Note: the PDK is modified. The flow below ran on IHP SG13G2 with a modified .lib file, in which the cells' delays, pin capacitances and power were randomly rescaled. The results are therefore not those of the original IHP SG13G2. The other PDK files (.lef, .gds, wire RC) are unchanged.

[config.mk]
export PLATFORM = ihp-sg13g2
export DESIGN_NAME = hazard_sequencer_flat
export DESIGN_NICKNAME = d
export VERILOG_FILES = /design/src/rtl/cpu_types_pkg.sv /design/src/rtl/hazard_sequencer_if.sv /design/src/rtl/stall_counter.sv /design/src/rtl/hazard_sequencer.sv /design/src/flat_wrapper.sv
export SDC_FILE = /design/constraint.sdc
export NUM_CORES = 1
export LEC_CHECK = 0
export ABC_AREA = 1
export BUFFER_PORTS_ARGS = -buffer_cell sg13g2_buf_2
export CAP_MARGIN = 20
export CORE_UTILIZATION = 54
export DETAILED_ROUTE_END_ITERATION = 7
export LIB_FILES = /design/modified/sg13g2_stdcell_typ_1p20V_25C.lib
export PLACE_DENSITY = 0.82
export SKIP_LAST_GASP = 1
export SLEW_MARGIN = 5
export SYNTH_ARGS = -nofsm -noshare
export SYNTH_HDL_FRONTEND = slang
export SYNTH_SLANG_ARGS = --single-unit
[constraint.sdc]
create_clock -name CLK -period 2.4 [get_ports CLK]
set_input_delay 0.48 -clock CLK [delete_from_list [all_inputs] [get_ports CLK]]
set_output_delay 0.48 -clock CLK [all_outputs]
set_load 0.05 [all_outputs]
[src/rtl/cpu_types_pkg.sv]
// Shared pipeline types: hazard FSM state encoding
// and register-select width.
package cpu_types_pkg;

    localparam int REG_W = 5;

    typedef logic [REG_W-1:0] regbits_t;

    typedef enum logic [1:0] {
        RUN,
        DSTALL,
        HFLUSH,
        HALTED
    } hzstate_t;

endpackage

[src/rtl/hazard_sequencer_if.sv]
// Hazard control bundle: pipeline status in, latch
// enables/flushes, dcache flush, halt and stall count out.
interface hazard_sequencer_if #(
    parameter int CNT_W = 32,
    parameter int REG_W = 5
);
    logic             ihit;
    logic             imemREN;
    logic             dhit;
    logic             dmemREN_mem;
    logic             dmemWEN_mem;
    logic             memread_ex;
    logic [REG_W-1:0] rt_ex;
    logic [REG_W-1:0] rs_id;
    logic [REG_W-1:0] rt_id;
    logic             branch_taken_ex;
    logic             jump_id;
    logic             halt_wb;
    logic             flush_done;

    logic             pc_en;
    logic             ifid_en;
    logic             idex_en;
    logic             exmem_en;
    logic             memwb_en;
    logic             ifid_flush;
    logic             idex_flush;
    logic             exmem_flush;
    logic             memwb_flush;
    logic             dcache_flush;
    logic             halt;
    logic [CNT_W-1:0] stall_count;

    // Pipeline side: drives status, receives controls.
    modport master (
        output ihit, imemREN, dhit, dmemREN_mem, dmemWEN_mem,
        output memread_ex, rt_ex, rs_id, rt_id,
        output branch_taken_ex, jump_id, halt_wb, flush_done,
        input  pc_en, ifid_en, idex_en, exmem_en, memwb_en,
        input  ifid_flush, idex_flush, exmem_flush, memwb_flush,
        input  dcache_flush, halt, stall_count
    );

    // Sequencer side.
    modport slave (
        input  ihit, imemREN, dhit, dmemREN_mem, dmemWEN_mem,
        input  memread_ex, rt_ex, rs_id, rt_id,
        input  branch_taken_ex, jump_id, halt_wb, flush_done,
        output pc_en, ifid_en, idex_en, exmem_en, memwb_en,
        output ifid_flush, idex_flush, exmem_flush, memwb_flush,
        output dcache_flush, halt, stall_count
    );

endinterface

[src/rtl/stall_counter.sv]
// Saturating cycle counter (CLK, RST sync high, inc in,
// count out); holds at all-ones instead of wrapping.
module stall_counter #(
    parameter int CNT_W = 32
) (
    input  logic             CLK,
    input  logic             RST,
    input  logic             inc,
    output logic [CNT_W-1:0] count
);

    logic [CNT_W-1:0] r_count;

    always_ff @(posedge CLK) begin
        if (RST) begin
            r_count <= '0;
        end else if (inc && (r_count != '1)) begin
            r_count <= r_count + 1'b1;
        end
    end

    assign count = r_count;

endmodule

[src/rtl/hazard_sequencer.sv]
// Pipeline stall/flush controller and halt drain sequencer.
// Ports: CLK, RST (sync high), bus (hazard_sequencer_if.slave).
module hazard_sequencer
    import cpu_types_pkg::*;
#(
    parameter int CNT_W = 32,
    parameter int REG_W = 5
) (
    input logic CLK,
    input logic RST,
    hazard_sequencer_if.slave bus
);

    hzstate_t         r_state;
    hzstate_t         w_next;
    logic             r_halt;
    logic [REG_W-1:0] w_rt_ex;
    logic             w_dmiss;
    logic             w_loaduse;
    logic             w_run;
    logic             w_r1;
    logic             w_inc;
    logic             w_pc, w_ifid, w_idex, w_exmem, w_memwb;
    logic             w_fifid, w_fidex, w_fexmem, w_fmemwb;
    logic             w_dcf;

    assign w_rt_ex   = bus.rt_ex;
    assign w_dmiss   = (bus.dmemREN_mem | bus.dmemWEN_mem)
                     & ~bus.dhit;
    assign w_loaduse = bus.memread_ex & (w_rt_ex != '0)
                     & ((w_rt_ex == bus.rs_id)
                     |  (w_rt_ex == bus.rt_id));

    always_comb begin
        w_next   = r_state;
        w_pc     = 1'b1;
        w_ifid   = 1'b1;
        w_idex   = 1'b1;
        w_exmem  = 1'b1;
        w_memwb  = 1'b1;
        w_fifid  = 1'b0;
        w_fidex  = 1'b0;
        w_fexmem = 1'b0;
        w_fmemwb = 1'b0;
        w_dcf    = 1'b0;
        w_r1     = 1'b0;
        w_run    = 1'b0;
        if (RST) begin
            {w_pc, w_ifid, w_idex, w_exmem, w_memwb} = '0;
            {w_fifid, w_fidex, w_fexmem, w_fmemwb} = '1;
        end else begin
            unique case (r_state)
                RUN: begin
                    if (bus.halt_wb) begin
                        w_next = HFLUSH;
                        w_r1   = 1'b1;
                        {w_pc, w_ifid, w_idex,
                         w_exmem, w_memwb} = '0;
                        w_fmemwb = 1'b1;
                    end else if (w_dmiss) begin
                        w_next = DSTALL;
                        {w_pc, w_ifid, w_idex, w_exmem} = '0;
                        w_fmemwb = 1'b1;
                    end else begin
                        w_run = 1'b1;
                    end
                end
                DSTALL: begin
                    if (!bus.dhit) begin
                        {w_pc, w_ifid, w_idex, w_exmem} = '0;
                        w_fmemwb = 1'b1;
                    end else begin
                        w_run  = 1'b1;
                        w_next = RUN;
                    end
                end
                HFLUSH: begin
                    {w_pc, w_ifid, w_idex, w_exmem, w_memwb} = '0;
                    w_dcf = 1'b1;
                    if (bus.flush_done) w_next = HALTED;
                end
                HALTED: begin
                    {w_pc, w_ifid, w_idex, w_exmem, w_memwb} = '0;
                end
                default: w_next = RUN;
            endcase
            // Pipeline advancing: control hazards in priority order.
            if (w_run) begin
                if (bus.branch_taken_ex) begin
                    w_fifid = 1'b1;
                    w_fidex = 1'b1;
                end else if (w_loaduse) begin
                    w_pc    = 1'b0;
                    w_ifid  = 1'b0;
                    w_fidex = 1'b1;
                end else if (bus.jump_id) begin
                    w_fifid = 1'b1;
                end else if (bus.imemREN && !bus.ihit) begin
                    w_pc    = 1'b0;
                    w_fifid = 1'b1;
                end
            end
        end
    end

    always_ff @(posedge CLK) begin
        if (RST) begin
            r_state <= RUN;
            r_halt  <= 1'b0;
        end else begin
            r_state <= w_next;
            if (r_state == HFLUSH && bus.flush_done)
                r_halt <= 1'b1;
        end
    end

    assign w_inc = ((r_state == RUN) || (r_state == DSTALL))
                 && !w_r1 && !w_pc && !RST;

    stall_counter #(.CNT_W(CNT_W)) u_cnt (
        .CLK   (CLK),
        .RST   (RST),
        .inc   (w_inc),
        .count (bus.stall_count)
    );

    assign bus.pc_en        = w_pc;
    assign bus.ifid_en      = w_ifid;
    assign bus.idex_en      = w_idex;
    assign bus.exmem_en     = w_exmem;
    assign bus.memwb_en     = w_memwb;
    assign bus.ifid_flush   = w_fifid;
    assign bus.idex_flush   = w_fidex;
    assign bus.exmem_flush  = w_fexmem;
    assign bus.memwb_flush  = w_fmemwb;
    assign bus.dcache_flush = w_dcf;
    assign bus.halt         = r_halt;

endmodule

[src/flat_wrapper.sv]
// flat-port wrapper written by rule: the top's interface ports become plain ports
module hazard_sequencer_flat import cpu_types_pkg::*;
#(
    parameter int CNT_W = 32,
    parameter int REG_W = 5
)
  (CLK, RST, bus_ihit, bus_imemREN, bus_dhit, bus_dmemREN_mem, bus_dmemWEN_mem, bus_memread_ex, bus_rt_ex, bus_rs_id, bus_rt_id, bus_branch_taken_ex, bus_jump_id, bus_halt_wb, bus_flush_done, bus_pc_en, bus_ifid_en, bus_idex_en, bus_exmem_en, bus_memwb_en, bus_ifid_flush, bus_idex_flush, bus_exmem_flush, bus_memwb_flush, bus_dcache_flush, bus_halt, bus_stall_count);
  hazard_sequencer_if #(.CNT_W(CNT_W), .REG_W(REG_W)) bus_i ();
  input logic CLK;
  input logic RST;
  input wire logic [$bits(bus_i.ihit)-1:0] bus_ihit;
  input wire logic [$bits(bus_i.imemREN)-1:0] bus_imemREN;
  input wire logic [$bits(bus_i.dhit)-1:0] bus_dhit;
  input wire logic [$bits(bus_i.dmemREN_mem)-1:0] bus_dmemREN_mem;
  input wire logic [$bits(bus_i.dmemWEN_mem)-1:0] bus_dmemWEN_mem;
  input wire logic [$bits(bus_i.memread_ex)-1:0] bus_memread_ex;
  input wire logic [$bits(bus_i.rt_ex)-1:0] bus_rt_ex;
  input wire logic [$bits(bus_i.rs_id)-1:0] bus_rs_id;
  input wire logic [$bits(bus_i.rt_id)-1:0] bus_rt_id;
  input wire logic [$bits(bus_i.branch_taken_ex)-1:0] bus_branch_taken_ex;
  input wire logic [$bits(bus_i.jump_id)-1:0] bus_jump_id;
  input wire logic [$bits(bus_i.halt_wb)-1:0] bus_halt_wb;
  input wire logic [$bits(bus_i.flush_done)-1:0] bus_flush_done;
  output wire logic [$bits(bus_i.pc_en)-1:0] bus_pc_en;
  output wire logic [$bits(bus_i.ifid_en)-1:0] bus_ifid_en;
  output wire logic [$bits(bus_i.idex_en)-1:0] bus_idex_en;
  output wire logic [$bits(bus_i.exmem_en)-1:0] bus_exmem_en;
  output wire logic [$bits(bus_i.memwb_en)-1:0] bus_memwb_en;
  output wire logic [$bits(bus_i.ifid_flush)-1:0] bus_ifid_flush;
  output wire logic [$bits(bus_i.idex_flush)-1:0] bus_idex_flush;
  output wire logic [$bits(bus_i.exmem_flush)-1:0] bus_exmem_flush;
  output wire logic [$bits(bus_i.memwb_flush)-1:0] bus_memwb_flush;
  output wire logic [$bits(bus_i.dcache_flush)-1:0] bus_dcache_flush;
  output wire logic [$bits(bus_i.halt)-1:0] bus_halt;
  output wire logic [$bits(bus_i.stall_count)-1:0] bus_stall_count;
  assign bus_i.ihit = bus_ihit;
  assign bus_i.imemREN = bus_imemREN;
  assign bus_i.dhit = bus_dhit;
  assign bus_i.dmemREN_mem = bus_dmemREN_mem;
  assign bus_i.dmemWEN_mem = bus_dmemWEN_mem;
  assign bus_i.memread_ex = bus_memread_ex;
  assign bus_i.rt_ex = bus_rt_ex;
  assign bus_i.rs_id = bus_rs_id;
  assign bus_i.rt_id = bus_rt_id;
  assign bus_i.branch_taken_ex = bus_branch_taken_ex;
  assign bus_i.jump_id = bus_jump_id;
  assign bus_i.halt_wb = bus_halt_wb;
  assign bus_i.flush_done = bus_flush_done;
  assign bus_pc_en = bus_i.pc_en;
  assign bus_ifid_en = bus_i.ifid_en;
  assign bus_idex_en = bus_i.idex_en;
  assign bus_exmem_en = bus_i.exmem_en;
  assign bus_memwb_en = bus_i.memwb_en;
  assign bus_ifid_flush = bus_i.ifid_flush;
  assign bus_idex_flush = bus_i.idex_flush;
  assign bus_exmem_flush = bus_i.exmem_flush;
  assign bus_memwb_flush = bus_i.memwb_flush;
  assign bus_dcache_flush = bus_i.dcache_flush;
  assign bus_halt = bus_i.halt;
  assign bus_stall_count = bus_i.stall_count;
  hazard_sequencer #(.CNT_W(CNT_W), .REG_W(REG_W)) u_core (.CLK(CLK), .RST(RST), .bus(bus_i));
endmodule
[ihp-sg13g2_excerpts/config.mk]
# Excerpt of ihp-sg13g2/config.mk
# A value set with ?= is a default, which the design's own settings replace.
export DONT_USE_CELLS += \
sg13g2_lgcp_1 \
sg13g2_sighold \
sg13g2_slgcp_1 \
sg13g2_dfrbp_2
export CORE_MARGIN ?= 17.5
export PLACE_DENSITY ?= 0.65
export MIN_ROUTING_LAYER    ?= Metal2
export MAX_ROUTING_LAYER    ?= Metal5
[ihp-sg13g2_excerpts/tech.lef]
# Excerpt of ihp-sg13g2/lef/sg13g2_tech.lef
LAYER Metal1
  TYPE ROUTING ;
  DIRECTION HORIZONTAL ;
  PITCH 0.42 ;
  WIDTH 0.16 ;
END Metal1
LAYER Metal2
  TYPE ROUTING ;
  DIRECTION VERTICAL ;
  PITCH 0.48 ;
  WIDTH 0.20 ;
END Metal2
LAYER Metal3
  TYPE ROUTING ;
  DIRECTION HORIZONTAL ;
  PITCH 0.42 ;
  WIDTH 0.20 ;
END Metal3
LAYER Metal4
  TYPE ROUTING ;
  DIRECTION VERTICAL ;
  PITCH 0.48 ;
  WIDTH 0.20 ;
END Metal4
LAYER Metal5
  TYPE ROUTING ;
  DIRECTION HORIZONTAL ;
  PITCH 0.42 ;
  WIDTH 0.20 ;
END Metal5
# Excerpt of ihp-sg13g2/lef/sg13g2_stdcell.lef
SITE CoreSite
  CLASS CORE ;
  SIZE 0.48 BY 3.78 ;
END CoreSite
[ihp-sg13g2_excerpts/setRC.tcl]
# Excerpt of ihp-sg13g2/setRC.tcl
# kohm/um and pF/um, for estimates until the routed wires are extracted.
set_layer_rc -layer Metal2 -resistance 2.53519E-03 -capacitance 1.69121E-04
set_layer_rc -layer Metal3 -resistance 1.54329E-03 -capacitance 1.82832E-04
set_layer_rc -layer Metal4 -resistance 6.31424E-04 -capacitance 1.66454E-04
set_layer_rc -layer Metal5 -resistance 6.84051E-04 -capacitance 8.57431E-05
set_wire_rc -signal -resistance 2.07259E-03 -capacitance 1.73072E-04
set_wire_rc -clock -resistance 2.48603E-03 -capacitance 1.44812E-04
[ihp-sg13g2_excerpts/modified/cells.lib]
/* modified .lib: these are not the original PDK's values */
/* An excerpt, not the whole library; the values are the modified ones that the flow read. It holds,
   for a selection of cell families, the type with the most instances after synthesis. Some cells of
   the worst setup path after synthesis are included. Some of that path's arcs have their delay
   table, with only the index points near the path's slews and loads. The other tables are samples,
   cut to their first index points. Other cells, attributes and tables are omitted. */
/* /design/modified/sg13g2_stdcell_typ_1p20V_25C.lib (modified) */
library (sg13g2_stdcell_typ_1p20V_25C) {
  delay_model : table_lookup;
  capacitive_load_unit (1,pf);
  leakage_power_unit : "1pW";
  time_unit : "1ns";
  voltage_unit : "1V";
  nom_voltage : 1.2;
  power_lut_template (POWER_7x7ds1) {
    variable_1 : input_transition_time;
    variable_2 : total_output_net_capacitance;
  }
  lu_table_template (TIMING_DELAY_7x7ds1) {
    variable_1 : input_net_transition;
    variable_2 : total_output_net_capacitance;
  }
  power_lut_template (passive_POWER_7x1ds1) {
    variable_1 : input_transition_time;
  }
  cell (sg13g2_a21oi_1) {
    area : 9.072;
    cell_leakage_power : 77.8444;
    pin (Y) {
      direction : "output";
      function : "!((A1*A2)+B1)";
      timing () {
        related_pin : "A1";
        timing_sense : negative_unate;
        timing_type : combinational;
        cell_rise (TIMING_DELAY_7x7ds1) {
          index_1 ("0.0186, 0.0966");
          index_2 ("0.001, 0.0234, 0.039");
          values ( \
            "0.07834, 0.298434, 0.448789", \
            "0.121322, 0.352641, 0.503704" \
          );
        }
      }
    }
    pin (A1) {
      direction : "input";
      capacitance : 0.00286322;
    }
    pin (A2) {
      direction : "input";
      capacitance : 0.00289702;
    }
    pin (B1) {
      direction : "input";
      capacitance : 0.00273438;
    }
  }
  cell (sg13g2_buf_1) {
    area : 7.2576;
    cell_leakage_power : 141.206;
    pin (X) {
      direction : "output";
      function : "A";
    }
    pin (A) {
      direction : "input";
      capacitance : 0.00269343;
    }
  }
  cell (sg13g2_buf_16) {
    area : 45.36;
    pin (X) {
      direction : "output";
      function : "A";
      timing () {
        related_pin : "A";
        timing_sense : positive_unate;
        timing_type : combinational;
        cell_rise (TIMING_DELAY_7x7ds1) {
          index_1 ("0.0186, 0.0966, 0.174");
          index_2 ("0.001, 0.3744");
          values ( \
            "0.0811559, 0.188416", \
            "0.135735, 0.244725", \
            "0.171138, 0.283052" \
          );
        }
      }
    }
    pin (A) {
      direction : "input";
      capacitance : 0.0202894;
    }
  }
  cell (sg13g2_dfrbpq_1) {
    area : 48.9888;
    cell_leakage_power : 413.518;
    pin (Q) {
      direction : "output";
      function : "IQ";
      timing () {
        related_pin : "CLK";
        timing_sense : non_unate;
        timing_type : rising_edge;
        cell_rise (TIMING_DELAY_7x7ds1) {
          index_1 ("0.0186, 0.0966, 0.174");
          index_2 ("0.001, 0.0234");
          values ( \
            "0.201642, 0.285807", \
            "0.250109, 0.335016", \
            "0.283222, 0.367973" \
          );
        }
      }
    }
    pin (CLK) {
      direction : "input";
      capacitance : 0.00315744;
      internal_power () {
        rise_power (passive_POWER_7x1ds1) {
          index_1 ("0.0186, 0.0966, 0.174");
          values ( \
            "0.00640714, 0.00618309, 0.0061984" \
          );
        }
      }
    }
    pin (D) {
      direction : "input";
      capacitance : 0.00161837;
    }
    pin (RESET_B) {
      direction : "input";
      capacitance : 0.00579879;
    }
    ff (IQ,IQN) {
      clear : "RESET_B'";
      clocked_on : "CLK";
      next_state : "D";
    }
  }
  cell (sg13g2_inv_1) {
    area : 5.4432;
    cell_leakage_power : 71.1936;
    pin (Y) {
      direction : "output";
      function : "!(A)";
      timing () {
        related_pin : "A";
        timing_sense : negative_unate;
        timing_type : combinational;
        cell_fall (TIMING_DELAY_7x7ds1) {
          index_1 ("0.3294, 0.6408, 1.263");
          index_2 ("0.001, 0.0234");
          values ( \
            "0.0818792, 0.259635", \
            "0.105685, 0.355958", \
            "0.136858, 0.489516" \
          );
        }
      }
      internal_power () {
        related_pin : "A";
        rise_power (POWER_7x7ds1) {
          index_1 ("0.0186, 0.0966, 0.174");
          index_2 ("0.001, 0.0234");
          values ( \
            "0.00136653, 0.00175728", \
            "0.00136613, 0.00153977", \
            "0.00153126, 0.00148964" \
          );
        }
      }
    }
    pin (A) {
      direction : "input";
      capacitance : 0.00309685;
    }
  }
  cell (sg13g2_nand2_1) {
    area : 7.2576;
    cell_leakage_power : 100.745;
    pin (Y) {
      direction : "output";
      function : "!(A*B)";
      timing () {
        related_pin : "A";
        timing_sense : negative_unate;
        timing_type : combinational;
        cell_rise (TIMING_DELAY_7x7ds1) {
          index_1 ("0.0186, 0.0966");
          index_2 ("0.001, 0.0234");
          values ( \
            "0.0386206, 0.147663", \
            "0.0742995, 0.220172" \
          );
        }
      }
    }
    pin (A) {
      direction : "input";
      capacitance : 0.00268391;
    }
    pin (B) {
      direction : "input";
      capacitance : 0.00276965;
    }
  }
  cell (sg13g2_nor2_1) {
    area : 7.2576;
    cell_leakage_power : 92.8743;
    pin (Y) {
      direction : "output";
      function : "!(A+B)";
      internal_power () {
        related_pin : "B";
        rise_power (POWER_7x7ds1) {
          index_1 ("0.0186, 0.0966, 0.174");
          index_2 ("0.001, 0.0234, 0.039");
          values ( \
            "0.00218997, 0.00259958, 0.00260204", \
            "0.00210819, 0.00235125, 0.00238608", \
            "0.00225926, 0.00232957, 0.00234823" \
          );
        }
      }
    }
    pin (A) {
      direction : "input";
      capacitance : 0.00270621;
    }
    pin (B) {
      direction : "input";
      capacitance : 0.00259796;
    }
  }
  cell (sg13g2_nor2_2) {
    area : 10.8864;
    pin (Y) {
      direction : "output";
      function : "!(A+B)";
      timing () {
        related_pin : "A";
        timing_sense : negative_unate;
        timing_type : combinational;
        cell_fall (TIMING_DELAY_7x7ds1) {
          index_1 ("0.0186, 0.0966, 0.174");
          index_2 ("0.039, 0.0648");
          values ( \
            "0.0656552, 0.0932957", \
            "0.109142, 0.139802", \
            "0.1412, 0.17757" \
          );
        }
      }
    }
    pin (A) {
      direction : "input";
      capacitance : 0.00516495;
    }
    pin (B) {
      direction : "input";
      capacitance : 0.00498784;
    }
  }
  cell (sg13g2_nor2b_1) {
    area : 9.072;
    pin (Y) {
      direction : "output";
      function : "!(A+!B_N)";
      timing () {
        related_pin : "A";
        timing_sense : negative_unate;
        timing_type : combinational;
        cell_fall (TIMING_DELAY_7x7ds1) {
          index_1 ("0.6408, 1.263");
          index_2 ("0.001, 0.0234");
          values ( \
            "0.0837303, 0.269532", \
            "0.104608, 0.369003" \
          );
        }
      }
    }
    pin (A) {
      direction : "input";
      capacitance : 0.0026019;
    }
    pin (B_N) {
      direction : "input";
      capacitance : 0.00201668;
    }
  }
  cell (sg13g2_nor3_1) {
    area : 9.072;
    pin (Y) {
      direction : "output";
      function : "!(A+B+C)";
      timing () {
        related_pin : "A";
        timing_sense : negative_unate;
        timing_type : combinational;
        cell_rise (TIMING_DELAY_7x7ds1) {
          index_1 ("0.0966, 0.174, 0.3294");
          index_2 ("0.0234, 0.039, 0.0648");
          values ( \
            "0.290865, 0.422354, 0.639484", \
            "0.311696, 0.44339, 0.660595", \
            "0.349459, 0.483416, 0.701101" \
          );
        }
      }
      timing () {
        related_pin : "C";
        timing_sense : negative_unate;
        timing_type : combinational;
        cell_rise (TIMING_DELAY_7x7ds1) {
          index_1 ("0.0186, 0.0966, 0.174");
          index_2 ("0.001, 0.0234");
          values ( \
            "0.0527712, 0.245667", \
            "0.0767309, 0.273907", \
            "0.0925418, 0.303021" \
          );
        }
      }
    }
    pin (A) {
      direction : "input";
      capacitance : 0.00267977;
    }
    pin (B) {
      direction : "input";
      capacitance : 0.00268981;
    }
    pin (C) {
      direction : "input";
      capacitance : 0.0025799;
    }
  }
  cell (sg13g2_o21ai_1) {
    area : 9.072;
    cell_leakage_power : 84.8488;
    pin (Y) {
      direction : "output";
      function : "!((A1+A2)*B1)";
      timing () {
        related_pin : "A2";
        timing_sense : negative_unate;
        timing_type : combinational;
        cell_fall (TIMING_DELAY_7x7ds1) {
          index_1 ("0.0186, 0.0966");
          index_2 ("0.001, 0.0234");
          values ( \
            "0.0389292, 0.132336", \
            "0.0619399, 0.167054" \
          );
        }
      }
    }
    pin (A1) {
      direction : "input";
      capacitance : 0.00330412;
    }
    pin (A2) {
      direction : "input";
      capacitance : 0.00327379;
    }
    pin (B1) {
      direction : "input";
      capacitance : 0.00314544;
    }
  }
  cell (sg13g2_tiehi) {
    area : 7.2576;
    cell_leakage_power : 68.518;
    pin (L_HI) {
      direction : "output";
      function : "1";
    }
  }
  cell (sg13g2_xor2_1) {
    area : 14.5152;
    cell_leakage_power : 136.765;
    pin (X) {
      direction : "output";
      function : "(A^B)";
      timing () {
        related_pin : "A";
        timing_sense : non_unate;
        timing_type : combinational;
        cell_rise (TIMING_DELAY_7x7ds1) {
          index_1 ("0.0186, 0.0966");
          index_2 ("0.001, 0.0234, 0.039");
          values ( \
            "0.0540281, 0.175414, 0.25855", \
            "0.0803524, 0.205866, 0.289273" \
          );
        }
      }
    }
    pin (A) {
      direction : "input";
      capacitance : 0.00488348;
    }
    pin (B) {
      direction : "input";
      capacitance : 0.00436527;
    }
  }
}
(results with the modified .lib)
After elaboration in Yosys (flattened, before gate mapping). Index checks and enable logic that the tools add are counted.

$add $sub $neg: 1. Equality and inequality tests: 9. Reductions and logical operators: 16. Muxes and demuxes: 46. Bitwise operators: 6.

Operator list (number): 2-to-1 mux 1 bit (37); adder 32 x 1 -> 32 bit, second input constant (1); != test 32 bit, second input constant (1); equality test 5 bit (2); 2-to-1 mux 2 bit (4); logical AND 1 bit (6); case mux 1 bit (2 select lines) (3); case mux 2 bit (3 select lines) (1); nonzero test 5 bit (1); equality test 2 bit, second input constant (2); logical NOT 1 bit (4); != test 2 bit, second input constant (2); AND reduction 4 bit (1); AND 1 bit (3); != test 3 x 2 -> 1 bit, second input constant (1); case mux 1 bit (3 select lines) (1); nonzero test 3 bit (1); equality test 2 x 1 -> 1 bit, second input constant (1); logical NOT 2 bit (1); bitwise OR 1 bit (2); OR reduction 2 bit (1); logical OR 1 bit (1); NOT 1 bit (1).

Register bits after elaboration: 35. Word-level logic and storage cells: 81. Bits of input ports: 27. Output and inout bits: 43.

Logic depth before layout (Yosys ltp).
Depth after elaboration: 15. Depth in mapped cells: 16. Depth with buffers taken out: 15.

Modules after synthesis. From an unflattened synthesis, not the netlist that was laid out.

Cell total of the unflattened synthesis: 343. Area total of the unflattened synthesis: 4708.4 um2.

Modules (own cells, without submodules): stall_counter (times used 1, cells an instance 267, area an instance 3881.0 um2, sequential area each 1567.6 um2); hazard_sequencer (times used 1, cells an instance 76, area an instance 827.4 um2, sequential area each 147.0 um2).

Worst setup path after synthesis. No wires, ideal clock.

Kind: input-to-reg. Start: in bus_dmemREN_mem. End: reg u_core.u_cnt.r_count[26], in the netlist u_core.u_cnt.count[26]. Setup slack: -0.218 ns. Buffers on the path: 1. Arrival: 2.461 ns. Setup time: 0.157 ns. Stages on the path: 15. Data required time: 2.243 ns. Path through: nor2_1 > o21ai_1 > nor3_1 > nor2_1 > nor2_1 > inv_1 > nor3_1 > nor2b_1 > inv_1 > nor2_2 > inv_8 > buf_16 > nor2_2 > nor2_2 > nor2b_1.

Cells in the longest elaborated chain, start to end: 15. Elaborated cells on any way between the ends: 17. Those cells by class: 11 x mux; 2 x bitwise; 4 x reduce/logical.

RTL lines: start, declared (line flat_wrapper.sv:14) `input wire logic [$bits(bus_i.dmemREN_mem)-1:0] bus_dmemREN_mem;`; bitwise OR 1 bit (*) (line hazard_sequencer.sv:28) `assign w_dmiss = (bus.dmemREN_mem | bus.dmemWEN_mem)`; AND 1 bit (*) (line hazard_sequencer.sv:29) `& ~bus.dhit;`; 2-to-1 mux 1 bit (*) (line hazard_sequencer.sv:60) `end else if (w_dmiss) begin`; 2-to-1 mux 1 bit (*) (line hazard_sequencer.sv:54) `if (bus.halt_wb) begin`; case mux 1 bit (3 select lines) (line hazard_sequencer.sv:52) `unique case (r_state)`; 2-to-1 mux 1 bit (line hazard_sequencer.sv:98) `end else if (bus.imemREN && !bus.ihit) begin`; 2-to-1 mux 1 bit (line hazard_sequencer.sv:96) `end else if (bus.jump_id) begin`; 2-to-1 mux 1 bit (line hazard_sequencer.sv:92) `end else if (w_loaduse) begin`; 2-to-1 mux 1 bit (line hazard_sequencer.sv:89) `if (bus.branch_taken_ex) begin`; 2-to-1 mux 1 bit (*) (line hazard_sequencer.sv:88) `if (w_run) begin`; 2-to-1 mux 1 bit (*) (line hazard_sequencer.sv:48) `if (RST) begin`; named net bus_pc_en (line flat_wrapper.sv:24) `output wire logic [$bits(bus_i.pc_en)-1:0] bus_pc_en;`; logical NOT 1 bit (*) (line hazard_sequencer.sv:118) `&& !w_r1 && !w_pc && !RST;`; logical AND 1 bit (*) (2 in series) (line hazard_sequencer.sv:118); logical AND 1 bit (*) (line stall_counter.sv:17) `end else if (inc && (r_count != '1)) begin`; end signal, assigned (line stall_counter.sv:18) `r_count <= r_count + 1'b1;`; end, declared (line stall_counter.sv:12) `logic [CNT_W-1:0] r_count;`.

The timed path passes the listed nets; every way through them passes the cells marked *. The select of a mux whose other input is x is not followed. A chain may end at the register's enable or synchronous reset.

Final worst setup path.
Start: reg u_core.r_state[0]. End: out bus_pc_en.

Cells in the longest elaborated chain, start to end: 9. Elaborated cells on any way between the ends: 14. Those cells by class: 3 x eq/ne; 9 x mux; 2 x reduce/logical.

RTL lines: start, declared (line hazard_sequencer.sv:14) `hzstate_t r_state;`; start signal, assigned (line hazard_sequencer.sv:111) `r_state <= w_next;`; equality test 2 bit (line hazard_sequencer.sv:52); OR reduction 2 bit (no line); case mux 1 bit (3 select lines) (line hazard_sequencer.sv:52); 2-to-1 mux 1 bit (line hazard_sequencer.sv:98); 2-to-1 mux 1 bit (line hazard_sequencer.sv:96); 2-to-1 mux 1 bit (line hazard_sequencer.sv:92); 2-to-1 mux 1 bit (line hazard_sequencer.sv:89); 2-to-1 mux 1 bit (*) (line hazard_sequencer.sv:88); 2-to-1 mux 1 bit (*) (line hazard_sequencer.sv:48); end, declared (line flat_wrapper.sv:24).

Every way passes the cells marked *; elsewhere a longest branch is shown, timed or not. The select of a mux whose other input is x is not followed.

Use of the excerpt's cells after synthesis.
Instances and area: nor2_1 (number 87, area 631.4 um2); inv_1 (number 39, area 212.3 um2); dfrbpq_1 (number 35, area 1714.6 um2); nor3_1 (number 35, area 317.5 um2); nor2b_1 (number 27, area 244.9 um2); nand2_1 (number 17, area 123.4 um2); xor2_1 (number 8, area 116.1 um2); nor2_2 (number 6, area 65.3 um2); o21ai_1 (number 6, area 54.4 um2); buf_1 (number 5, area 36.3 um2); a21oi_1 (number 4, area 36.3 um2); buf_16 (number 1, area 45.4 um2); tiehi (number 1, area 7.3 um2); types not in the excerpt (13) (number 38, area 497.1 um2); total (number 309, area 4102.4 um2).

Worst setup path after synthesis, arc by arc. No wires, ideal clock.

Kind: input-to-reg. Arrival at the input port: 0.4800 ns.

Arcs: nor2_1 (timing arc A->Y, transitions fall->rise, input transition 0.0000 ns, output load 0.0035 pF, arc delay 0.0485 ns, arrival at the output 0.5285 ns); o21ai_1 (timing arc A2->Y, transitions rise->fall, input transition 0.0431 ns, output load 0.0052 pF, arc delay 0.0642 ns, arrival at the output 0.5926 ns); nor3_1 (timing arc C->Y, transitions fall->rise, input transition 0.0478 ns, output load 0.0053 pF, arc delay 0.0993 ns, arrival at the output 0.6920 ns); nor2_1 (timing arc B->Y, transitions rise->fall, input transition 0.1058 ns, output load 0.0088 pF, arc delay 0.0692 ns, arrival at the output 0.7612 ns); nor2_1 (timing arc B->Y, transitions fall->rise, input transition 0.0482 ns, output load 0.0559 pF, arc delay 0.3538 ns, arrival at the output 1.1150 ns); inv_1 (timing arc A->Y, transitions rise->fall, input transition 0.4494 ns, output load 0.0054 pF, arc delay 0.1319 ns, arrival at the output 1.2469 ns); nor3_1 (timing arc A->Y, transitions fall->rise, input transition 0.1082 ns, output load 0.0527 pF, arc delay 0.5406 ns, arrival at the output 1.7874 ns); nor2b_1 (timing arc A->Y, transitions rise->fall, input transition 0.6491 ns, output load 0.0030 pF, arc delay 0.1010 ns, arrival at the output 1.8885 ns); inv_1 (timing arc A->Y, transitions fall->rise, input transition 0.0956 ns, output load 0.0158 pF, arc delay 0.1244 ns, arrival at the output 2.0128 ns); nor2_2 (timing arc A->Y, transitions rise->fall, input transition 0.1057 ns, output load 0.0441 pF, arc delay 0.1191 ns, arrival at the output 2.1319 ns); inv_8 (timing arc A->Y, transitions fall->rise, input transition 0.1023 ns, output load 0.0414 pF, arc delay 0.0665 ns, arrival at the output 2.1984 ns); buf_16 (timing arc A->X, transitions rise->rise, input transition 0.0542 ns, output load 0.0341 pF, arc delay 0.1156 ns, arrival at the output 2.3141 ns); nor2_2 (timing arc B->Y, transitions rise->fall, input transition 0.0349 ns, output load 0.0074 pF, arc delay 0.0316 ns, arrival at the output 2.3456 ns); nor2_2 (timing arc B->Y, transitions fall->rise, input transition 0.0336 ns, output load 0.0020 pF, arc delay 0.0368 ns, arrival at the output 2.3824 ns); nor2b_1 (timing arc B_N->Y, transitions rise->rise, input transition 0.0332 ns, output load 0.0016 pF, arc delay 0.0785 ns, arrival at the output 2.4609 ns).

Arrival: 2.4609 ns. Data required time: 2.2425 ns. Setup slack: -0.2184 ns.

(results with the modified .lib)
==> results.md <==
- H-tree depth: 3
- Max frequency: ~0.47 GHz
- Cell-by-cell listing of the critical path: inv_1, nor2_1, inv_1, nor2b_1, nor2_1, nor2_1, inv_1, nor3_2, buf_2
- Type of the worst setup path: flip-flop to output port
- Layout overhead on the synthesized area: 24.1%
- Result of the run: completed
- CTS tree: built
- Setup tns final: 0 ns
- Number of buffer cells added on primary ports: between 60 and 70
- Ports placed on the boundary: 70
- Final HPWL DP: 6380 um
- Well-tap cell count: 0
- Combined global-route utilization of all metal layers: 7.55%
- Site Rows: 22
- Final setup violating endpoints: 0
- Max-fanout violation count: 0
- Clock latency of the later-clocked register in the worst-skew pair: 0.36 ns
- Number of cells on the worst reg-to-reg path: 13
- Hold bufs inserted after CTS: 0
- Number of warnings printed during yosys synthesis: 1
- Final worst path period share: 89.1%
- Slowest CP cell: sg13g2_dfrbpq_1
- Die Y-Extent: 122 um
- Synth unique cells: 26
- Metal4 wire len: 111 um
- Post-Route WL: 7660 um
- Number of buffers added for setup after CTS: 0
- Core region area: 7220 sq um
- Inserted Clock Buffers: 9
- Vias per std cell: 4.88
- Clock root buffer master: sg13g2_buf_4
- Fraction of final layout cells with drive strength greater than 1: 24.4%
- CP endpoint kind: output port
- Standard cell area after detailed placement: 4920 sq um
- Most frequent standard cell in the layout excluding fill and tap cells: sg13g2_nor2_1
- Total grt overflow: 0
- Required time of the critical path: 1.92 ns
- Initial core utilization: 56.8%
- Worst hold path stage count: 2
- Remaining max-slew budget at the tightest pin: 90.6%
- Area share of the leading cell type in the synthesized netlist: between 40% and 50%
- Power per unit of standard cell area: 172 nW/um^2
- Antenna diode count: 0
- DR pass1 iterations: 4
- Post-synthesis instance area: 4100 sq um
- Clock slew at the register clock pins of the worst setup and hold paths: 0.06 ns
- Floorplan die area: between 10000 and 15000 sq um
- Crit Path Max Fanout: 6
- Top area cells in the synthesized netlist: sg13g2_dfrbpq_1 42%, sg13g2_nor2_1 15%, sg13g2_nor3_1 7.7%
- Per-instance average area after synthesis: between 10 and 15 sq um
- Static leakage power: 0.176 uW
- First-iteration detailed-routing DRC count: 82
- Unrepaired setup endpoints after global routing: false
- Vias post-DR: 2084
- Count of endpoints failing hold in the final timing report: 0
- Number of global-route vias before repair: 2221
- Top cell type by total area after synthesis: sg13g2_dfrbpq_1
- Post-route cell area: 5090 sq um
- Clock skew: around 0.007 ns
- Largest stage delay, worst path: between 0.3 and 0.4 ns
- Total of cells resized after clock tree synthesis: 0
- Fill count: between 300 and 400
- Number of instances in the synthesized netlist: 309
- First-pass GRT wire length: between 10000 and 15000 um
- Final worst path period need: 2.14 ns
- Final nets: roughly 450
- Post-detailed-route wirelength per cell: about 18 um
- Highest ir drop seen on vdd: 1.67 mV
- Sinks on Clock Net: 35
- Slew at the pin with the worst max-slew slack: 0.237 ns
- Initial antenna violation count: 0
- Arrival time at the worst endpoint: 1.66 ns
- Sequential-to-total area share from yosys stat: a little over two fifths
- Path category of the worst min-delay check: flip-flop to flip-flop
- Worst setup SP type: flip-flop
- Max-capacitance violation count: 0
- Number of register bits inferred by synthesis: 35
- Die boundary width: between 100 and 150 um
- Total length of routed Metal3 wires: between 3000 and 4000 um
- Most frequent cells in the layout: 87 x sg13g2_nor2_1, 74 x sg13g2_buf_2, 39 x sg13g2_inv_1, 35 x sg13g2_dfrbpq_1, 35 x sg13g2_tiehi
- Final-report max-slew violation count: 0
- DRC errors left: 0
- Routed Metal2 length: 4100 um
- Final ANT Viol Nets: 0
- GPL Wtd Cong: 0.547
- Deepest clock path buffer count: 2
- Maximum number of pins on one net before global-route repair: 9
## registers in the layout, indices dropped and copies added, names as in the netlist
signal	count
u_core.bus.halt	1
u_core.r_state	2
u_core.u_cnt.count	32
## cells in the mapped netlist, drive strengths merged
cell	instances
dfrbpq	35
a21oi	4
nor2	93
nor3	38
nand3	3
xnor2	6
nand3b	1
xor2	8
o21ai	6
buf	9
tiehi	1
nand2b	1
inv	44
nor2b	28
nor4	13
nand2	19
## critical path: cells and delay by family, from the launching register on
family / cells / cell delay, ns
DFF: 1 / 0.31
buffers and inverters: 4 / 0.53
and+or+nand+nor: 5 / 0.45
## worst paths after layout
kind         slack, ns             startpoint                      to
max               0.26      u_core.r_state[0]               bus_pc_en
min               0.39  u_core.u_cnt.count[4]   u_core.u_cnt.count[4]
max reg2reg       0.29  u_core.u_cnt.count[0]  u_core.u_cnt.count[28]
min reg2reg       0.39  u_core.u_cnt.count[4]   u_core.u_cnt.count[4]
## cells by family (layout without fill, tap and decap cells)
group | count (synthesis) | after routing | share of synthesized area, %
AND/OR/NAND/NOR | 196 | 196 | 41.2
buffers and inverters | 53 | 137 | 9.69
flip-flops | 35 | 35 | 41.8
XOR/XNOR | 14 | 14 | 4.95
AO/OA/AOI/OAI | 10 | 10 | 2.21
other | 1 | 35 | 0.177
## metal layers
| metal | part of all wire [%] | global-route usage, % | up-vias |
|---|---|---|---|
| Metal1 | - | - | 1189 |
| Metal2 | 54 | 18.0 | 862 |
| Metal3 | 45 | 12.7 | 31 |
| Metal4 | 1.4 | 0 | 2 |
| Metal5 | 0.12 | 0 | - |
## cell type report
cell class                      count  area, sq um  share of cell area [%]
Timing Repair Buffer               79          699                    13.7
Sequential cell                    35         1710                    33.7
Multi-Input combinational cell    220         1990                    39.1
Clock buffer                       14          176                    3.46
Tie cell                           35          254                    4.99
Inverter                           44          259                    5.09
## metrics by stage
| stage | util (%) | setup slack [ns] | hold slack [ns] | instances | power, uW |
|---|---|---|---|---|---|
| finish | 70.5 | 0.261 | 0.388 | 427 | 875 |
| global route | 70.5 | 0.0182 | 0.382 | 427 | 926 |
| CTS | 70.5 | 0.242 | 0.391 | 427 | 884 |
| detailed placement | 68.1 | 0.227 | 0.368 | 413 | 605 |
| global placement | 68.1 | 0.278 | 0.366 | 413 | 601 |
| floorplan | - | 0.0203 | 0.439 | 343 | 574 |
## power by group
group | internal (uW) | switching (uW)
clock | 128 | 149
sequential | 460 | 5.19
combinational | 39.0 | 93.4
total | 627 | 248
Note: power is estimated with default switching activity, not from simulation.
